File: src/rtl/arm_mc_pkg.sv
// Shared encodings for the multi-cycle ARM control unit: FSM states,
// datapath mux selects, ALU control codes and data-processing commands.
package arm_mc_pkg;

  typedef enum logic [3:0] {
    S_FETCH  = 4'd0,
    S_DECODE = 4'd1,
    S_MEMADR = 4'd2,
    S_MEMRD  = 4'd3,
    S_MEMWB  = 4'd4,
    S_MEMWR  = 4'd5,
    S_EXECR  = 4'd6,
    S_EXECI  = 4'd7,
    S_ALUWB  = 4'd8,
    S_BRANCH = 4'd9,
    S_HALT   = 4'd10
  } state_t;

  localparam logic [2:0] ALU_ADD = 3'b000;
  localparam logic [2:0] ALU_SUB = 3'b001;
  localparam logic [2:0] ALU_AND = 3'b010;
  localparam logic [2:0] ALU_ORR = 3'b011;

  localparam logic [1:0] SRCB_REG  = 2'b00;
  localparam logic [1:0] SRCB_IMM  = 2'b01;
  localparam logic [1:0] SRCB_FOUR = 2'b10;

  localparam logic [1:0] RES_ALUOUT    = 2'b00;
  localparam logic [1:0] RES_RDATA     = 2'b01;
  localparam logic [1:0] RES_ALURESULT = 2'b10;

  localparam logic [1:0] OP_DP  = 2'b00;
  localparam logic [1:0] OP_MEM = 2'b01;
  localparam logic [1:0] OP_BR  = 2'b10;
  localparam logic [1:0] OP_UND = 2'b11;

  localparam logic [3:0] CMD_AND = 4'b0000;
  localparam logic [3:0] CMD_SUB = 4'b0010;
  localparam logic [3:0] CMD_ADD = 4'b0100;
  localparam logic [3:0] CMD_CMP = 4'b1010;
  localparam logic [3:0] CMD_ORR = 4'b1100;

  // Decoded view of a data-processing cmd field.
  typedef struct packed {
    logic [2:0] alu_ctl;
    logic       no_write;  // result is discarded (CMP, unsupported cmds)
    logic       logic_op;  // flag update only touches N and Z
  } dp_dec_t;

  function automatic dp_dec_t dp_decode(input logic [3:0] cmd);
    dp_dec_t d;
    case (cmd)
      CMD_ADD: d = '{alu_ctl: ALU_ADD, no_write: 1'b0, logic_op: 1'b0};
      CMD_SUB: d = '{alu_ctl: ALU_SUB, no_write: 1'b0, logic_op: 1'b0};
      CMD_CMP: d = '{alu_ctl: ALU_SUB, no_write: 1'b1, logic_op: 1'b0};
      CMD_AND: d = '{alu_ctl: ALU_AND, no_write: 1'b0, logic_op: 1'b1};
      CMD_ORR: d = '{alu_ctl: ALU_ORR, no_write: 1'b0, logic_op: 1'b1};
      default: d = '{alu_ctl: ALU_ADD, no_write: 1'b1, logic_op: 1'b0};
    endcase
    return d;
  endfunction

endpackage

File: src/rtl/cond_check.sv
// Evaluates an ARM condition field against the NZCV flag register.
module cond_check
  import arm_mc_pkg::*;
(
  input  logic [3:0] Cond,
  input  logic [3:0] Flags,
  output logic       cond_ex
);

  logic n_s, z_s, c_s, v_s, ge_s;

  assign {n_s, z_s, c_s, v_s} = Flags;
  assign ge_s = (n_s == v_s);

  // Condition-code truth table; 1111 is treated as never-execute.
  always_comb begin
    cond_ex = 1'b0;
    case (Cond)
      4'b0000: cond_ex = z_s;
      4'b0001: cond_ex = ~z_s;
      4'b0010: cond_ex = c_s;
      4'b0011: cond_ex = ~c_s;
      4'b0100: cond_ex = n_s;
      4'b0101: cond_ex = ~n_s;
      4'b0110: cond_ex = v_s;
      4'b0111: cond_ex = ~v_s;
      4'b1000: cond_ex = c_s & ~z_s;
      4'b1001: cond_ex = ~c_s | z_s;
      4'b1010: cond_ex = ge_s;
      4'b1011: cond_ex = ~ge_s;
      4'b1100: cond_ex = ~z_s & ge_s;
      4'b1101: cond_ex = z_s | ~ge_s;
      4'b1110: cond_ex = 1'b1;
      default: cond_ex = 1'b0;
    endcase
  end

endmodule

File: src/rtl/mc_fsm_controller.sv
// Multi-cycle ARM control unit: sequences fetch/decode/execute/writeback
// over a shared datapath, holds NZCV and gates side effects on the condition.
module mc_fsm_controller
  import arm_mc_pkg::*;
#(
  parameter logic [3:0] FLAG_RESET = 4'b0000,
  parameter bit         UNDEF_TRAP = 1'b0
) (
  input  logic       clk,
  input  logic       reset,
  input  logic [1:0] Op,
  input  logic [5:0] Funct,
  input  logic [3:0] Rd,
  input  logic [3:0] Cond,
  input  logic [3:0] ALUFlags,
  output logic       PCWrite,
  output logic       AdrSrc,
  output logic       MemWrite,
  output logic       IRWrite,
  output logic [1:0] ResultSrc,
  output logic       ALUSrcA,
  output logic [1:0] ALUSrcB,
  output logic [2:0] ALUControl,
  output logic [1:0] ImmSrc,
  output logic [1:0] RegSrc,
  output logic       RegWrite,
  output logic [3:0] Flags,
  output logic [3:0] state,
  output logic       illegal
);

  state_t     state_r, state_next_s;
  logic [3:0] flags_r;
  logic       cond_ex_s, cond_ex_r;
  logic       flag_load_s, rd_pc_s;
  dp_dec_t    dp_dec_s;

  logic       pc_write_s, adr_src_s, mem_write_s, ir_write_s, alu_src_a_s;
  logic       reg_write_s, illegal_s;
  logic [1:0] result_src_s, alu_src_b_s;
  logic [2:0] alu_ctl_s;

  cond_check u_cond_check (
    .Cond    (Cond),
    .Flags   (flags_r),
    .cond_ex (cond_ex_s)
  );

  assign dp_dec_s = dp_decode(Funct[4:1]);
  assign rd_pc_s  = (Rd == 4'd15);

  // The condition is frozen at the end of DECODE so a flag update in EXEC
  // cannot change the outcome of the same instruction's writeback.
  assign flag_load_s = ((state_r == S_EXECR) || (state_r == S_EXECI)) &&
                       Funct[0] && cond_ex_r;

  // State, flag and latched-condition registers.
  always_ff @(posedge clk) begin
    if (reset) begin
      state_r   <= S_FETCH;
      flags_r   <= FLAG_RESET;
      cond_ex_r <= 1'b0;
    end else begin
      state_r <= state_next_s;
      if (state_r == S_DECODE) begin
        cond_ex_r <= cond_ex_s;
      end
      if (flag_load_s) begin
        flags_r <= dp_dec_s.logic_op ? {ALUFlags[3:2], flags_r[1:0]} : ALUFlags;
      end
    end
  end

  // Next-state selection.
  always_comb begin
    state_next_s = S_FETCH;
    case (state_r)
      S_FETCH:  state_next_s = S_DECODE;
      S_DECODE: begin
        case (Op)
          OP_MEM:  state_next_s = S_MEMADR;
          OP_DP:   state_next_s = Funct[5] ? S_EXECI : S_EXECR;
          OP_BR:   state_next_s = S_BRANCH;
          default: state_next_s = UNDEF_TRAP ? S_HALT : S_FETCH;
        endcase
      end
      S_MEMADR: state_next_s = Funct[0] ? S_MEMRD : S_MEMWR;
      S_MEMRD:  state_next_s = S_MEMWB;
      S_EXECR:  state_next_s = S_ALUWB;
      S_EXECI:  state_next_s = S_ALUWB;
      S_HALT:   state_next_s = S_HALT;
      default:  state_next_s = S_FETCH;
    endcase
  end

  // Per-state datapath controls before the reset mask.
  always_comb begin
    pc_write_s   = 1'b0;
    adr_src_s    = 1'b0;
    mem_write_s  = 1'b0;
    ir_write_s   = 1'b0;
    result_src_s = RES_ALUOUT;
    alu_src_a_s  = 1'b0;
    alu_src_b_s  = SRCB_REG;
    alu_ctl_s    = ALU_ADD;
    reg_write_s  = 1'b0;
    illegal_s    = 1'b0;
    case (state_r)
      S_FETCH: begin
        ir_write_s   = 1'b1;
        pc_write_s   = 1'b1;
        alu_src_a_s  = 1'b1;
        alu_src_b_s  = SRCB_FOUR;
        result_src_s = RES_ALURESULT;
      end
      S_DECODE: begin
        alu_src_a_s  = 1'b1;
        alu_src_b_s  = SRCB_FOUR;
        result_src_s = RES_ALURESULT;
        illegal_s    = (Op == OP_UND);
      end
      S_MEMADR: begin
        alu_src_b_s = SRCB_IMM;
        alu_ctl_s   = Funct[3] ? ALU_ADD : ALU_SUB;
      end
      S_MEMRD: begin
        adr_src_s = 1'b1;
      end
      S_MEMWB: begin
        result_src_s = RES_RDATA;
        reg_write_s  = cond_ex_r & ~rd_pc_s;
        pc_write_s   = cond_ex_r & rd_pc_s;
      end
      S_MEMWR: begin
        adr_src_s   = 1'b1;
        mem_write_s = cond_ex_r;
      end
      S_EXECR: begin
        alu_ctl_s = dp_dec_s.alu_ctl;
      end
      S_EXECI: begin
        alu_src_b_s = SRCB_IMM;
        alu_ctl_s   = dp_dec_s.alu_ctl;
      end
      S_ALUWB: begin
        reg_write_s = cond_ex_r & ~dp_dec_s.no_write & ~rd_pc_s;
        pc_write_s  = cond_ex_r & ~dp_dec_s.no_write & rd_pc_s;
      end
      S_BRANCH: begin
        alu_src_b_s  = SRCB_IMM;
        result_src_s = RES_ALURESULT;
        pc_write_s   = cond_ex_r;
      end
      default: begin
        pc_write_s = 1'b0;
      end
    endcase
  end

  // Reset forces every enable and select low in the same cycle, so an
  // instruction interrupted by reset produces no write.
  assign PCWrite    = reset ? 1'b0 : pc_write_s;
  assign AdrSrc     = reset ? 1'b0 : adr_src_s;
  assign MemWrite   = reset ? 1'b0 : mem_write_s;
  assign IRWrite    = reset ? 1'b0 : ir_write_s;
  assign ResultSrc  = reset ? 2'b00 : result_src_s;
  assign ALUSrcA    = reset ? 1'b0 : alu_src_a_s;
  assign ALUSrcB    = reset ? 2'b00 : alu_src_b_s;
  assign ALUControl = reset ? 3'b000 : alu_ctl_s;
  assign ImmSrc     = reset ? 2'b00 : Op;
  assign RegSrc     = reset ? 2'b00 : {(Op == OP_MEM), (Op == OP_BR)};
  assign RegWrite   = reset ? 1'b0 : reg_write_s;
  assign illegal    = reset ? 1'b0 : illegal_s;
  assign Flags      = flags_r;
  assign state      = state_r;

endmodule

File: config.mk
export PLATFORM = ihp-sg13g2
export DESIGN_NAME = mc_fsm_controller
export DESIGN_NICKNAME = d
export VERILOG_FILES = /design/src/rtl/arm_mc_pkg.sv /design/src/rtl/cond_check.sv /design/src/rtl/mc_fsm_controller.sv
export SDC_FILE = /design/constraint.sdc
export NUM_CORES = 1
export LEC_CHECK = 0
export BUFFER_PORTS_ARGS = -buffer_cell sg13g2_buf_2
export CELL_PAD_IN_SITES_DETAIL_PLACEMENT = 0
export CELL_PAD_IN_SITES_GLOBAL_PLACEMENT = 1
export CORE_MARGIN = 20
export CORE_UTILIZATION = 38
export CTS_BUF_LIST = sg13g2_buf_4
export DETAILED_ROUTE_END_ITERATION = 12
export GPL_TIMING_DRIVEN = 0
export PLACE_DENSITY = 0.89
export SLEW_MARGIN = 5
export SYNTH_ARGS = -nofsm -noshare
export SYNTH_HDL_FRONTEND = slang
export SYNTH_SLANG_ARGS = --single-unit
File: constraint.sdc
create_clock -name clk -period 1.63 [get_ports clk]
set_input_delay 0 -clock clk [delete_from_list [all_inputs] [get_ports clk]]
set_output_delay 0 -clock clk [all_outputs]
set_load 0.005 [all_outputs]
# == Yosys cells after proc, flatten, opt, wreduce, memory -nomap -nowiden ==
# Cells that the tools add are included.
# totals
mem_bits_rw,0
register_bits,9
inputBits,22
romBits,0
output_inout_bits,26
latchBits,0
memories,0
# op_classes
div,0
addsub,0
n_bitwise,17
magnitude_cmp,0
mux,29
n_shift,0
n_eq_ne,33
reduce_logical,13
multipliers,0
# ops
op,count
$eq A4 B4 Y1 const B,13
$eq A4 B3 Y1 const B,9
$pmux W4 S6,1
$eq A4 B2 Y1 const B,5
$pmux W4 S5,1
$pmux W1 S15,1
$mux W1,14
$logic_not A4 Y1,3
$pmux W4 S3,1
$eq A4 B1 Y1 const B,2
$mux W2,4
$not A1 Y1,8
$pmux W2 S2,2
$and A1 B1 Y1,7
$mux W3,2
$pmux W3 S2,1
$reduce_or A2 Y1,3
$reduce_or A3 Y1,2
$eq A2 B2 Y1 const B,2
$pmux W1 S4,1
$eq A2 B1 Y1 const B,1
$logic_and A1 B1 Y1,2
$logic_not A2 Y1,1
$or A1 B1 Y1,2
other kinds (4),4

# == Logic depth before layout (Yosys ltp) ==
# Gate-level depths: netlist of run 1.
# logic_depth
ltp_word,7
depth_mapped,6

# == By module ==
# From an unflattened synthesis of run 1, not the netlist that was laid out.
# unflattened
hier_cells,123
hier_area_um2,1562.1
# by_module_without_submodules
module,area_each_um2,seq_area_each_um2,instances,cells_per_inst
mc_fsm_controller,1424.2,440.9,1,109
cond_check,137.9,0.0,1,14

# == Least setup slack after synthesis of run 1 ==
# No wires, ideal clock.
# synth_path
kind,reg-to-reg
start,reg state_r[3] (netlist: state[3])
end,reg flags_r[0] (netlist: Flags[0])
setup_slack_ns,0.704
arrival_ns,0.802
stages_incl_launch_ff,7
synth_period_minus_slack_ns,0.926
required_ns,1.505
cell_sequence,dfrbpq_1 -> buf_8 -> nand2b_2 -> nor2_2 -> nand2_2 -> mux2_1 -> nor2b_1
# synth_via
elab_chain_cells,5
word_cells_on_any_way,6
# synth_rtl
element,line_no,source
"start, declared",mc_fsm_controller.sv:32,"state_t state_r, state_next_s;"
"start signal, assigned",mc_fsm_controller.sv:64,state_r <= state_next_s;
$eq A4 B3 Y1,mc_fsm_controller.sv:54,assign flag_load_s = ((state_r == S_EXECR) || (state_r == S_EXECI)) &&
$logic_or A1 B1 Y1 *,mc_fsm_controller.sv:54,
$logic_and A1 B1 Y1 *,mc_fsm_controller.sv:54,
$logic_and A1 B1 Y1 *,mc_fsm_controller.sv:55,Funct[0] && cond_ex_r;
$reduce_and A2 Y1 (no line) *,-,
"end signal, assigned",mc_fsm_controller.sv:69,"flags_r <= dp_dec_s.logic_op ? {ALUFlags[3:2], flags_r[1:0]} : ALUFlags;"
"end, declared",mc_fsm_controller.sv:33,logic [3:0] flags_r;
# Mark *: on every way between the ends. The rest lies on a longest branch, timed or not.
# A chain may end at the register's enable or synchronous reset.

# == Worst setup path after layout of run 1 ==
# layout_path
start,reg state_r[3] (netlist: state[3])
end,out PCWrite
# layout_via
elab_chain_cells,3
word_cells_on_any_way,6
# layout_rtl
element,line_no,source
$eq A4 B4 Y1 (tied with other cells),mc_fsm_controller.sv:108,case (state_r)
$pmux W1 S4 *,mc_fsm_controller.sv:108,
$mux W1 *,mc_fsm_controller.sv:162,assign PCWrite = reset ? 1'b0 : pc_write_s;
"end, declared",mc_fsm_controller.sv:16,"output logic PCWrite,"
# Marked as above.

==> reports/qor.txt, run 1 <==
Status: finished clean
Cell Rows: 16
WL per Instance: 23.8 um
Metal2 WL: 2570 um
Cell count after synthesis: 117
Remaining Overflow, GRT: 0
Max cap viols: 0
DRC Markers: 0
Total CTS buffers: 3
Area contributors post-synth: dfrbpq_1 (28%), nor2b_1 (6.4%), nor3_1 (6.4%)
Final Setup Violations: 0
TritonCTS clock tree: built
Max-fanout violation count: 0
Initial DRC count: 82
Filler Cells Inserted: 241
Most used DFF post-synth: dfrbpq_1
Clock root cell: buf_4
Area of the multi-input gates: 982 um2
Chip width: 104 um
Routability cong.: 0.509
Clk sinks: 9
CTS HTree Levels: 1
Clock slew at reported path FFs: 0.04 ns
Clock period minus worst slack: 1.31 ns
Worst Path Arrival: 1.31 ns
Peak VDD IR: 2.56 mV
DRT Wirelength: 4280 um
Hold Violations, Final: 0
Final worst path period share: 0.803
Die Ht: 104 um
Cell Area, Synth: 0.00156 mm2
Core Region: 0.00386 mm2
Setup TNS: 0 ns
Largest net degree at the start of global routing: 9
TritonRoute pass-1 iters: 4
Hold WC Path Type: in -> reg
Worst-Margin Slew: 0.257 ns
CP max FO: 8
Crit path launch type: flip-flop
DP Cell Count: 175
Rel. slew slack: 0.898
Critical path class: reg -> out
Post-layout power: 582 uW
Share of layout cells above drive strength 1: 0.317
Detailed placer's ending HPWL: 3650 um
Clock Skew: 0.00283 ns
P per Cell Area: 273 mW/mm2
Via count: 971
Port bufs: 45
Sequential Area: 441 um2
Initial Util: 0.405
Full die area: 0.0108 mm2
Antenna Cells: 0
Synth area leader: dfrbpq_1
YS warnings: 1
ANT nets after route: 0
Clock latency on the worst-skew pair: 0.17 ns
Metal4 WL post-DR: 120 um
Worst setup EP type: primary output
Vias/cell: 5.39
Area grow syn2layout: 36.4%
Final Max Slew Viols: 0
FMAX: 764 MHz
Unrepaired setup endpoints after global routing: no
CP Data Required Time: 1.63 ns
Top cells by count, synth: nor2b_1 (11), nor3_1 (11), dfrbpq_1 (9), nor2_1 (9)
Synthesized flop and latch total: 9
Cell Count, Final, Fillers Out: 180
First-pass GRT wire length: 6630 um
Setup ws final: 0.321 ns
Leakage: 117 nW
# Taps: 0
I/O Pins: 48
Initial antenna violation count: 0
DR WL Metal3: 1600 um
# nets final: 203
Post-place setup slack: 0.426 ns
Synth unique cells: 34
Post-synthesis sequential area ratio: 0.282
Top cell type's share of synthesized area: 0.282
Bufs on Longest Clock Path: 2
CTS resizes: 0
Gr usage total: 0.0567
Vias in the first global route: 1004
Synthesized area per cell: 13.4 um2
Final worst hold slack: 0.0104 ns
## report_power, final
part           switching (mW)  internal (mW)
clock network          0.0528         0.0693
logic                  0.0701         0.0726
registers             0.00678          0.311
total                   0.130          0.453
## cell type report
type	instances	area share
Tie cell	10	0.0341
Sequential cell	9	0.207
Buffer	9	0.0511
Timing Repair Buffer	51	0.216
Clock buffer	3	0.0204
Inverter	3	0.00767
Clock inverter	1	0.00256
Multi-Input combinational cell	94	0.461
## path summary, 6_finish.rpt
kind	from	to	slack, ns	cells past startpoint
worst max-delay path	state[3]$_SDFF_PP0_	PCWrite	0.32	8
worst min-delay path	ALUFlags[3]	Flags[3]$_SDFFE_PP0P_	0.01	3
worst max register to register	state[3]$_SDFF_PP0_	Flags[1]$_SDFFE_PP0P_	0.43	7
worst min register to register	Flags[2]$_SDFFE_PP0P_	Flags[2]$_SDFFE_PP0P_	0.37	2
## state kept, by name, indices dropped and copies added, names as in the netlist
signal / cells
Flags: 4
cond_ex_r: 1
state: 4
## worst max-delay path, cell delays in order (launching register included)
cell and delay (ns):
dfrbpq_1 0.22, buf_8 0.09, buf_1 0.15, nor2b_1 0.18, nand2b_1 0.08, o21ai_1 0.09
nand3_1 0.12, o21ai_1 0.11, buf_2 0.10
## cells by family (layout without fill, tap and decap cells)
logic type / Yosys count / in the layout / synth area share
and+or+nand+nor: 64 / 64 / 0.383
muxes: 5 / 5 / 0.0709
buffers and inverters: 12 / 67 / 0.0801
other: 2 / 10 / 0.00929
DFF: 9 / 9 / 0.282
AOI/OAI and AO/OA: 19 / 19 / 0.118
xor gates and xnor gates: 6 / 6 / 0.0558
## stage by stage
step           area [um2]  utilization
2_1_floorplan        1620            -
4_1_cts              2130        0.552
5_1_grt              2130        0.552
6_report             2130        0.552
3_5_place_dp         2060        0.535
3_3_place_gp         2030        0.525
## per-layer routing
metal   vias to the layer above  GRT usage  share of wire
Metal1                      527          -              -
Metal2                      421      0.163           0.60
Metal3                       23     0.0760           0.37
Metal4                        0          0          0.028
Metal5                        -          0              0
## layout by cell type (no fill, tap or decap), drive strengths merged, types with 4 or more instances in the layout
cell / count
a21oi: 7
a22oi: 4
buf: 62
dfrbpq: 9
inv: 4
mux2: 4
nand2: 7
nand2b: 7
nor2: 10
nor2b: 12
nor3: 11
o21ai: 7
tiehi: 9
## timing repair
action                                 CTS  global route
endpoints found under the hold margin    1             0
setup buffers                            0             0
hold buffers                             1             0
No activity file was read; power rests on OpenSTA's default activity.
==> run 2: changes to the inputs <==
Settings changed: CORE_UTILIZATION 38 to 32, PLACE_DENSITY 0.89 to 0.8.
Clock period 1.63 ns to 1.2 ns, I/O delays scaled along.
==> run 2 against run 1 <==
  * Global-route usage shrank 0.66 points
  * Wire length up 2.3%
  * Critical endpoint is now Flags[0]$_SDFFE_PP0P_
  * Hold slack improved by 0.0023 ns
  * Critical path depth is 1 lower
  * Final cell count up 3.9%
==> reports/qor.txt, run 2 (synthesis results as in run 1) <==
Routability cong.: 0.534 (+4.9%)
Cell Rows: 17 (+1)
Initial Util: 0.349 (-0.0553)
Share of layout cells above drive strength 1: 0.332 (+0.0149)
Die Ht: 110 um (+5.5%)
Clock root cell: buf_4
Bufs on Longest Clock Path: 2 (unchanged)
Most frequent cells in the layout: buf_2 (48), buf_1 (14), nor3_1 (11)
Core Region: 0.00447 mm2 (+16%)
Max incr delay on CP: 0.20 ns (-0.02 ns)
DP Cell Count: 175 (unchanged)
Detailed placer's ending HPWL: 3710 um (+1.6%)
Via count: 1010 (+4.0%)
Final worst path period share: 0.924
Final Setup Violations: 0 (unchanged)
Initial antenna violation count: 0 (unchanged)
Area grow syn2layout: 40.7%
Critical path class: reg -> reg
Crit-path slowest cell: dfrbpq_1
TritonCTS clock tree: built
Initial DRC count: 38 (-54%)
Leakage: 151 nW (+29%)
CP Launch Point: state[1]$_SDFF_PP0_
Status: finished clean
TritonRoute pass-1 iters: 4 (unchanged)
Clock Skew: 0.000298 ns (-0.00253 ns)
DRC Markers: 0 (unchanged)
Hold WC Path Type: in -> reg
First-pass GRT wire length: 6720 um (+1.3%)
DRT Wirelength: 4380 um (+2.3%)
Setup TNS: 0 ns (unchanged)
# nets final: 210 (+3.4%)
Final Max Slew Viols: 0 (unchanged)
# Taps: 0 (unchanged)
P per Cell Area: 361 mW/mm2 (+32%)
Max cap viols: 0 (unchanged)
Crit path launch type: flip-flop
Remaining Overflow, GRT: 0 (unchanged)
CP Data Required Time: 1.24 ns (-0.39 ns)
Cell Count, Final, Fillers Out: 187 (+3.9%)
Largest net degree at the start of global routing: 9 (unchanged)
Worst Path Arrival: 1.15 ns (-0.16 ns)
ANT nets after route: 0 (unchanged)
Vias/cell: 5.40 (+0.12%)
Worst setup EP type: flip-flop
Total CTS buffers: 3 (unchanged)
Clock period minus worst slack: 1.11 ns
Hold_sp: ALUFlags[2]
Rel. slew slack: 0.898 (about the same)
Gr usage total: 0.0501 (-0.00660)
Clock latency on the worst-skew pair: 0.16 ns (about the same)
Hold Violations, Final: 0 (unchanged)
Reg2reg start: state[1]$_SDFF_PP0_
WL per Instance: 23.4 um (-1.6%)
Most common cell after layout, fill and taps aside: buf_2
CTS HTree Levels: 1 (unchanged)
Filler Cells Inserted: 297 (+23%)
Full die area: 0.0121 mm2 (+11%)
Max-fanout violation count: 0 (unchanged)
Clock slew at reported path FFs: 0.04 ns (about the same)
Worst-Margin Slew: 0.255 ns (-0.00182 ns)
I/O Pins: 48 (unchanged)
Unrepaired setup endpoints after global routing: no
Chip width: 110 um (+5.5%)
FMAX: 902 MHz
Clk sinks: 9 (unchanged)
CP max FO: 8 (unchanged)
Port bufs: 45 (unchanged)
Buf/Inv on CP: 2 (-1)
Antenna Cells: 0 (unchanged)
Vias in the first global route: 1012 (+0.80%)
Peak VDD IR: 8.53 mV (+230%)
Cells along the critical path: buf_8 > buf_2 > nand3_1 > nor2_2 > nand2_2 > mux2_1 > nor2b_1
CP delay by family, top: simple AND/OR/NAND/NOR gates
==> run 2: changes by cell type in the layout (fill, tap and decap cells not counted) <==
cell,previous run,this run
buf_4,4,5
nor2b_1,11,10
buf_1,9,14
dfrbpq_2,0,2
buf_2,47,48
nor2b_2,1,2
dfrbpq_1,9,7
==> run 2: repair_timing <==
action,CTS,global route
pin swaps,2,3
hold buffers,1,0
setup buffers,3,5
resized for setup,4,5
endpoints found under the hold margin,1,0
setup endpoints to repair,3,5
==> run 2: final timing paths <==
check,end,cells after the start,slack [ns]
max,Flags[0]$_SDFFE_PP0P_,7,0.09
min reg2reg,Flags[3]$_SDFFE_PP0P_,2,0.35
min,Flags[2]$_SDFFE_PP0P_,3,0.01
max reg2reg,Flags[0]$_SDFFE_PP0P_,7,0.09
==> run 2: through the flow <==
stage	utilization	setup slack [ns]	hold WS, ns	total power, mW	area (um2)
final	0.491	0.0913	0.0128	0.794	2200
after global routing	0.491	0.000402	0.0202	0.834	2200
after CTS	0.483	0.0149	0.0141	0.796	2160
after detailed placement	0.462	0.00124	0.174	0.627	2060
after global placement	0.454	0.135	0.175	0.620	2030
after floorplan	-	0.274	0.0287	0.542	1620
==> run 2: report_power, final <==
| group | switching, mW | internal, mW |
|---|---|---|
| registers | 0.00936 | 0.423 |
| clock network | 0.0686 | 0.0941 |
| logic | 0.0950 | 0.103 |
==> run 2: cell type report <==
type,instances,area [um2],share of cell area
Sequential cell,9,445,0.202
Clock inverter,1,5.44,0.00248
Buffer,8,85.3,0.0388
Clock buffer,3,43.5,0.0198
Multi-Input combinational cell,94,985,0.448
Inverter,3,16.3,0.00743
Tie cell,10,72.6,0.0330
Timing Repair Buffer,59,544,0.248
==> run 2: metal layers <==
metal,wire length [um],vias up,track usage
Metal1,-,538,-
Metal2,2730,466,0.142
Metal3,1620,6,0.0685
Metal4,26,0,0
Metal5,0,-,0
==> run 2: worst min-delay path, delay by kind of cell <==
kind	cells	cell delay, ns
simple gates	1	0.03
buf+inv	1	0.06
compound gates	1	0.05
